### src/rtl/sff_bank_readback_if.sv
// Serial readback stream: one data bit per transfer, with valid/ready handshake and an end-of-frame marker.
interface sff_bank_readback_if;
  logic sdo;
  logic sdo_valid;
  logic sdo_ready;
  logic sdo_last;

  modport master (output sdo, output sdo_valid, output sdo_last, input sdo_ready);
  modport slave  (input sdo, input sdo_valid, input sdo_last, output sdo_ready);
endinterface

### src/rtl/sff_bank_readback.sv
// Snapshots a bank of flop outputs and shifts it out MSB first over a valid/ready stream.
// Optional feature macro: SFF_READBACK_PARITY_EN appends an even-parity bit to each frame.
module sff_bank_readback #(
  parameter int unsigned WIDTH = 8
) (
  input  logic                 clk,
  input  logic                 rst,
  input  logic                 cap_req,
  input  logic [WIDTH-1:0]     q_bus,
  sff_bank_readback_if.master  sdo_if,
  output logic                 busy,
  output logic                 done
);

  localparam int unsigned CNT_W = $clog2(WIDTH + 1);
`ifdef SFF_READBACK_PARITY_EN
  localparam int unsigned FRAME = WIDTH + 1;
`else
  localparam int unsigned FRAME = WIDTH;
`endif

  typedef enum logic [1:0] {IDLE, SHIFT, DONE} state_t;

  state_t           state, state_nxt;
  logic [FRAME-1:0] shreg, shreg_nxt;
  logic [CNT_W-1:0] cnt, cnt_nxt;
  logic             valid_q, valid_nxt;
  logic             last_q, last_nxt;
  logic             busy_nxt, done_nxt;
  logic [FRAME-1:0] cap_word;

  // Captured frame: data word, followed by its parity bit when enabled
`ifdef SFF_READBACK_PARITY_EN
  assign cap_word = {q_bus, ^q_bus};
`else
  assign cap_word = q_bus;
`endif

  // Shifted-out positions refill with 0, so sdo reads 0 once the frame has drained
  assign sdo_if.sdo       = shreg[FRAME-1];
  assign sdo_if.sdo_valid = valid_q;
  assign sdo_if.sdo_last  = last_q;

  always_ff @(posedge clk) begin
    if (rst) begin
      state   <= IDLE;
      shreg   <= '0;
      cnt     <= '0;
      valid_q <= 1'b0;
      last_q  <= 1'b0;
      busy    <= 1'b0;
      done    <= 1'b0;
    end else begin
      state   <= state_nxt;
      shreg   <= shreg_nxt;
      cnt     <= cnt_nxt;
      valid_q <= valid_nxt;
      last_q  <= last_nxt;
      busy    <= busy_nxt;
      done    <= done_nxt;
    end
  end

  always_comb begin
    state_nxt = state;
    shreg_nxt = shreg;
    cnt_nxt   = cnt;
    valid_nxt = 1'b0;
    last_nxt  = 1'b0;
    busy_nxt  = 1'b0;
    done_nxt  = 1'b0;
    case (state)
      IDLE: begin
        if (cap_req) begin
          shreg_nxt = cap_word;
          cnt_nxt   = '0;
          state_nxt = SHIFT;
          valid_nxt = 1'b1;
          busy_nxt  = 1'b1;
          last_nxt  = (FRAME == 1);
        end
      end
      SHIFT: begin
        valid_nxt = 1'b1;
        busy_nxt  = 1'b1;
        last_nxt  = last_q;
        if (sdo_if.sdo_ready) begin
          shreg_nxt = shreg << 1;
          cnt_nxt   = CNT_W'(cnt + 1'b1);
          if (cnt == CNT_W'(FRAME - 1)) begin
            state_nxt = DONE;
            valid_nxt = 1'b0;
            last_nxt  = 1'b0;
            done_nxt  = 1'b1;
          end else begin
            last_nxt = (CNT_W'(cnt + 1'b1) == CNT_W'(FRAME - 1));
          end
        end
      end
      DONE: begin
        state_nxt = IDLE;
      end
      default: begin
        state_nxt = IDLE;
      end
    endcase
  end

endmodule

### src/flat_wrapper.sv
// flat-port wrapper written by rule: the top's interface ports become plain ports
module sff_bank_readback_flat 
#(
  parameter int unsigned WIDTH = 8
)
  (clk, rst, cap_req, q_bus, busy, done, sdo_if_sdo, sdo_if_sdo_valid, sdo_if_sdo_last, sdo_if_sdo_ready);
  sff_bank_readback_if sdo_if_i ();
  input  logic clk;
  input  logic rst;
  input  logic cap_req;
  input  logic [WIDTH-1:0] q_bus;
  output logic busy;
  output logic done;
  output wire logic [$bits(sdo_if_i.sdo)-1:0] sdo_if_sdo;
  output wire logic [$bits(sdo_if_i.sdo_valid)-1:0] sdo_if_sdo_valid;
  output wire logic [$bits(sdo_if_i.sdo_last)-1:0] sdo_if_sdo_last;
  input wire logic [$bits(sdo_if_i.sdo_ready)-1:0] sdo_if_sdo_ready;
  assign sdo_if_sdo = sdo_if_i.sdo;
  assign sdo_if_sdo_valid = sdo_if_i.sdo_valid;
  assign sdo_if_sdo_last = sdo_if_i.sdo_last;
  assign sdo_if_i.sdo_ready = sdo_if_sdo_ready;
  sff_bank_readback #(.WIDTH(WIDTH)) u_core (.clk(clk), .rst(rst), .cap_req(cap_req), .q_bus(q_bus), .sdo_if(sdo_if_i), .busy(busy), .done(done));
endmodule
### config.mk
export PLATFORM = ihp-sg13g2
export DESIGN_NAME = sff_bank_readback_flat
export DESIGN_NICKNAME = d
export VERILOG_FILES = /design/src/rtl/sff_bank_readback_if.sv /design/src/rtl/sff_bank_readback.sv /design/src/flat_wrapper.sv
export SDC_FILE = /design/constraint.sdc
export NUM_CORES = 1
export LEC_CHECK = 0
export BUFFER_PORTS_ARGS = -buffer_cell sg13g2_buf_2
export CAP_MARGIN = 20
export CORE_AREA = 25 25 88 91
export DETAILED_ROUTE_END_ITERATION = 8
export DIE_AREA = 0 0 113 116
export GPL_ROUTABILITY_DRIVEN = 1
export PLACE_DENSITY = 0.72
export SLEW_MARGIN = 15
export SYNTH_ARGS = -nofsm -noshare
export SYNTH_HDL_FRONTEND = slang
export SYNTH_SLANG_ARGS = --single-unit
export TNS_END_PERCENT = 20
### constraint.sdc
create_clock -name clk -period 1.7 [get_ports clk]
set_input_delay 0.255 -clock clk [delete_from_list [all_inputs] [get_ports clk]]
set_output_delay 0.255 -clock clk [all_outputs]
set_load 0.02 [all_outputs]
==> qor.csv, run 1 <==
metric;value;unit
dpl ws;0.6026;ns
Sum Neg Setup Slack;0;ns
r2r setup slk;0.63;ns
worst clock skew;0.006344;ns
largest net degree at the start of global routing;9;
fin crit share;63.08;%
most common cell after layout, fill and taps aside;buf_2;
RR Endpoint;u_core.shreg[3]$_SDFFE_PP0P_;
first-pass GRT wire length;4694;microns
Clock Pin Slew Worst Setup and Hold Paths;0.06;ns
die area;13110;sq um
Avg Cell Area, Syn;17.21;sq um
Slew HR;92.10;%
Placed Cells;132;
Syn-to-layout area delta;16.72;%
WHS;0.1996;ns
Worst EP arrival;1.13;ns
hold path cells;2;
placed cell area;1932;sq um
Setup crit start kind;flip-flop;
Seq/Total Area, Yosys;51.76;%
Num CTS Buffers;5;
combinational power share;10.1;%
CTS tree;built;
Tightest Pin Transition;0.1980;ns
# Taps;0;
post-synthesis cell type with the largest combined area;dfrbpq_1;
Layout Utilization;49.59;%
All-Layer GR Usage;3.389;%
Worst Hold End;u_core.shreg[6]$_SDFFE_PP0P_;
port buffer count;16;
Fin. Hold Viols;0;
Seq cells post-synth;18;
start of the worst register-to-register path;u_core.state[1]$_SDFFE_PP0P_;
post-CTS setup buffers;0;
RSZ-0062 raised after global routing;no;
maximum clock rate;932.5;MHz
htree depth;2;
Net Sw Frac;17.73;%
Final Power;0.8490;mW
Synth Cell Area;1704;sq um
worst setup slack after layout;0.6276;ns
DIE HEIGHT;116;microns
clock share of power;18.8;%
ANT cells;0;
clock insertion delay at the later pin of the skew report;0.20;ns
max_cap viols;0;
outcome;finished, final reports clean;
Mapped Cells;99;
Root Buffer;buf_2;
max-fanout violation count;0;
cell count of the worst reg-to-reg path;5;
initial antenna violation count;0;
Cell Pwr Density;426.9;nW/um^2
DP Wirelength;2229;microns
Min-Delay Path Class;in -> reg;
CP Capture Type;flip-flop;
commonest non-fill, non-tap cells in the layout;21 x buf_2, 19 x nor2_1, 18 x dfrbpq_1, 18 x tiehi, 11 x nor3_1;
Crit path required time;1.76;ns
crit path kind;reg -> reg;
Switch Pwr;0.1505;mW
Layout Nets;151;
clk buf depth;2;
CTS Hold Bufs;0;
number of routed nets with antenna violations;0;
Peak VDD IR;1736;uV
yosys warns;1;
I/O pin count;17;
Post-CTS Resized;0;
layout cell share with drive strength beyond 1;22.30;%
Cell variety after synth;25;
Area contributors post-synth;dfrbpq_1 52%, mux2_2 8.2%, nor2_1 8.1%;
starting DRC count in detailed routing;58;
post-route cell area;1989;sq um
# rows;17;
DRC viols;0;
clock sink count;18;
sequential share of power;71.1;%
Pins Over Slew Limit;0;
Die X-Extent;113;microns
DR WL/cell;20.75;microns
final setup violation count;0;
Finished Layout Cells;139;
gr ovfl total;0;
starting density of the core;42.49;%
CP Max Fanout;7;
Synth top area share;51.76;%
min Tclk post-route;1.072;ns
via count;733;
LEAKAGE;129.4;nW
internal power;0.6983;mW
vias in the first global route;743;
drt pass-1 iters;4;
gpl congestion;0.4964;
drt via density;5.273;
routed wire length;2884;microns
Fillers;258;
hold_sp;rst;
Core ar.;4010;sq um
[how the worst max path moves through the flow]
stage | cells past startpoint | endpoint | from
after floorplan | 5 | u_core.cnt[2]$_SDFFE_PP0P_ | u_core.state[0]$_SDFFE_PP0P_
after global placement | 6 | u_core.cnt[3]$_SDFFE_PP0P_ | sdo_if_sdo_ready
after detailed placement | 6 | u_core.cnt[1]$_SDFFE_PP0P_ | sdo_if_sdo_ready
after CTS | 5 | u_core.shreg[3]$_SDFFE_PP0P_ | u_core.state[1]$_SDFFE_PP0P_
after global routing | 5 | u_core.shreg[3]$_SDFFE_PP0P_ | u_core.state[1]$_SDFFE_PP0P_
final | 5 | u_core.shreg[3]$_SDFFE_PP0P_ | u_core.state[1]$_SDFFE_PP0P_
[cells in the mapped netlist]
cell      number
nor2_1        19
nand2_1        1
o21ai_1        6
dfrbpq_1      18
nor2b_1        3
nand4_1        1
nand3_1        2
a21oi_2        1
nor4_1         3
mux2_1         1
nand2b_1       1
inv_1          6
a21o_1         1
a21oi_1        6
and2_1         1
buf_8          2
nor2_2         1
buf_1          2
a22oi_1        2
buf_4          1
nor3_1        11
mux2_2         7
tiehi          1
nand2b_2       1
nand3b_1       1
[flip-flops by register name, indices dropped and copies added (netlist names)]
name	count
u_core.busy	1
u_core.cnt	4
u_core.done	1
u_core.sdo_if.sdo_last	1
u_core.sdo_if.sdo_valid	1
u_core.shreg	8
u_core.state	2
[area by class of cell]
cell class / count / area [sq um] / share of cell area [%]
timing repair buffer: 21 / 181.4 / 9.124
multi-input combinational: 69 / 705.8 / 35.49
inverter: 6 / 32.66 / 1.642
clock buffer: 5 / 45.36 / 2.281
tie: 18 / 130.6 / 6.569
sequential: 18 / 881.8 / 44.34
clock inverter: 2 / 10.89 / 0.5474
[layer usage]
layer	wire length (microns)	global-route usage [%]	part of all wire, %	up-vias
Metal2	1716	9.072	60	313
Metal3	1128	4.899	39	8
Metal4	39	0	1.4	0
Metal1	-	-	-	412
Metal5	0	0	0	-
[kinds of logic (layout without fill, tap and decap cells)]
group / Yosys count / after routing / share of synthesized area, %
buffers and inverters: 11 / 34 / 6.390
other: 1 / 18 / 0.4260
AO/OA/AOI/OAI: 16 / 16 / 9.261
AND/OR/NAND/NOR: 45 / 45 / 22.90
multiplexers: 8 / 8 / 9.266
flip-flops: 18 / 18 / 51.76
[power by group through the flow]
stage	registers [mW]	logic, mW	clock network (mW)
finish	0.604	0.0858	0.160
detailed placement	0.613	0.0858	0
global placement	0.612	0.0841	0
global route	0.604	0.0965	0.187
floorplan	0.613	0.0645	0
CTS	0.603	0.0862	0.165
[critical path, stage by stage, from the launching register on]
cell and delay (ns):
dfrbpq_1 0.25, nand2b_2 0.19, buf_1 0.19, mux2_2 0.18, nor2_1 0.03, nor3_1 0.11
No activity file was read; power rests on OpenSTA's default activity.
==> inputs of run 2 (changes only) <==
--- a/config.mk
+++ b/config.mk
@@ -11,7 +11,7 @@
 export DETAILED_ROUTE_END_ITERATION = 8
 export DIE_AREA = 0 0 113 116
 export GPL_ROUTABILITY_DRIVEN = 1
-export PLACE_DENSITY = 0.72
+export PLACE_DENSITY = 0.75
 export SLEW_MARGIN = 15
 export SYNTH_ARGS = -nofsm -noshare
 export SYNTH_HDL_FRONTEND = slang
==> constraint.sdc (replaced) <==
create_clock -name clk -period 0.95 [get_ports clk]
set_input_delay 0.1425 -clock clk [delete_from_list [all_inputs] [get_ports clk]]
set_output_delay 0.1425 -clock clk [all_outputs]
set_load 0.02 [all_outputs]
==> run 2 against run 1 <==
  * Fmax grew 22%
  * Routed wire length shrank 0.24%
  * Clock skew grew 0.0027 ns
  * Non-clock buffer count grew 5
  * Critical path depth is the same
  * Cell count grew 3.6%
  * Critical endpoint is now u_core.shreg[7]$_SDFFE_PP0P_
==> qor.csv, run 2 (synthesis results as in run 1) <==
metric;value;unit
hold_sp;rst;
Layout Nets;156;
port buffer count;16;
Cell Pwr Density;745.9;nW/um^2
max FFs per register;8;
clk buf depth;2;
Num CTS Buffers;5;
layout cell share with drive strength beyond 1;24.31;%
Peak VDD IR;8275;uV
start of the worst register-to-register path;u_core.state[1]$_SDFFE_PP0P_;
Setup crit start kind;flip-flop;
final setup violation count;0;
max_cap viols;0;
gr ovfl total;0;
starting density of the core;42.49;%
initial antenna violation count;0;
largest net degree at the start of global routing;9;
CTS tree;built;
crit path kind;reg -> reg;
most common cell after layout, fill and taps aside;buf_2;
Metal4 Wirelength;12;microns
Min-Delay Path Class;in -> reg;
htree depth;2;
Pins Over Slew Limit;0;
area of the multi-input gates;711.2;sq um
ANT cells;0;
DRC viols;0;
DIE HEIGHT;116;microns
outcome;finished, final reports clean;
drt via density;5.153;
worst clock skew;0.009063;ns
DP Wirelength;2272;microns
Tightest Pin Transition;0.2135;ns
Root Buffer;buf_2;
Die X-Extent;113;microns
first-pass GRT wire length;4694;microns
Largest regs;u_core.shreg: 8 flops, u_core.cnt: 4 flops, u_core.state: 2 flops;
max-fanout violation count;0;
All-Layer GR Usage;3.295;%
maximum clock rate;1133;MHz
clock insertion delay at the later pin of the skew report;0.19;ns
Syn-to-layout area delta;19.81;%
CTS Hold Bufs;0;
I/O pin count;17;
Worst Hold End;u_core.shreg[5]$_SDFFE_PP0P_;
Largest Register;u_core.shreg;
WHS;0.1378;ns
commonest non-fill, non-tap cells in the layout;22 x buf_2, 19 x nor2_1, 18 x tiehi;
Clock Pin Slew Worst Setup and Hold Paths;0.06;ns
WL Metal3;1225;microns
RR Endpoint;u_core.shreg[7]$_SDFFE_PP0P_;
Register Area;883.6;sq um
fin crit share;92.87;%
gpl congestion;0.4944;
via count;742;
hold path cells;2;
# Taps;0;
Worst EP arrival;0.96;ns
cell count of the worst reg-to-reg path;5;
Sum Neg Setup Slack;0;ns
die area;13110;sq um
CP Capture Type;flip-flop;
routed wire length;2877;microns
Core ar.;4010;sq um
Metal2 WL;1639;microns
Crit path required time;1.03;ns
Slew HR;91.48;%
RSZ-0062 raised after global routing;no;
vias in the first global route;790;
drt pass-1 iters;4;
DR WL/cell;19.98;microns
clock sink count;18;
Fin. Hold Viols;0;
LEAKAGE;129.2;nW
# rows;17;
starting DRC count in detailed routing;56;
number of routed nets with antenna violations;0;
min Tclk post-route;0.8823;ns
CP Max Fanout;5;
r2r setup slk;0.07;ns
Fillers;247;
## run 2: how the worst max path moves through the flow
stage / from / end / slack [ns] / cells after the start
floorplan: u_core.state[0]$_SDFFE_PP0P_ / u_core.cnt[2]$_SDFFE_PP0P_ / 0.13 / 5
global placement: u_core.state[0]$_SDFFE_PP0P_ / u_core.shreg[3]$_SDFFE_PP0P_ / 0.06 / 5
global route: u_core.state[0]$_SDFFE_PP0P_ / u_core.shreg[7]$_SDFFE_PP0P_ / 0.003 / 5
CTS: u_core.state[0]$_SDFFE_PP0P_ / u_core.shreg[5]$_SDFFE_PP0P_ / 0.003 / 5
finish: u_core.state[1]$_SDFFE_PP0P_ / u_core.shreg[7]$_SDFFE_PP0P_ / 0.07 / 5
detailed placement: u_core.state[0]$_SDFFE_PP0P_ / u_core.shreg[5]$_SDFFE_PP0P_ / 0.01 / 5
## run 2: per-layer routing
metal / part of all wire, % / GRT usage [%]
Metal5: 0 / 0
Metal4: 0.42 / 0
Metal3: 43 / 5.039
Metal2: 57 / 8.474
## run 2: area by class of cell
cell class | count | share of cell area, %
Multi-Input combinational cell | 69 | 34.84
Clock buffer | 5 | 2.222
Inverter | 6 | 1.600
Sequential cell | 18 | 43.29
Timing Repair Buffer | 26 | 11.11
Tie cell | 18 | 6.400
Clock inverter | 2 | 0.5333
## run 2: timing repair
| item | 4_1_cts | 5_1_grt |
|---|---|---|
| hold endpoints to repair | 0 | 0 |
| gates resized for setup | 0 | 3 |
| setup buffers | 0 | 2 |
| setup endpoints to repair | 0 | 9 |
## run 2: where the power goes
group	switching, mW	internal [mW]	total (mW)
Sequential	0.0156	1.07	1.08
Combinational	0.0810	0.0807	0.162
Clock	0.168	0.111	0.279
Total	0.264	1.26	1.52
## run 2: per-stage QoR
step / utilization (%) / total power, mW / cell area, sq um / worst slack (ns) / std cells
CTS: 50.23 / 1.527 / 2014 / 0.003217 / 142
global route: 50.91 / 1.581 / 2041 / 0.002889 / 144
floorplan: - / 1.213 / 1827 / 0.1271 / 116
detailed placement: 48.82 / 1.252 / 1958 / 0.01270 / 135
global placement: 48.82 / 1.248 / 1958 / 0.05748 / 135
finish: 50.91 / 1.522 / 2041 / 0.06774 / 144
## run 2: worst max-delay path: stages (launching register included)
cell and delay, ns:
dfrbpq_1 0.20, nand2b_2 0.11, buf_1 0.15, mux2_2 0.21, nor2_1 0.06, nor3_1 0.04
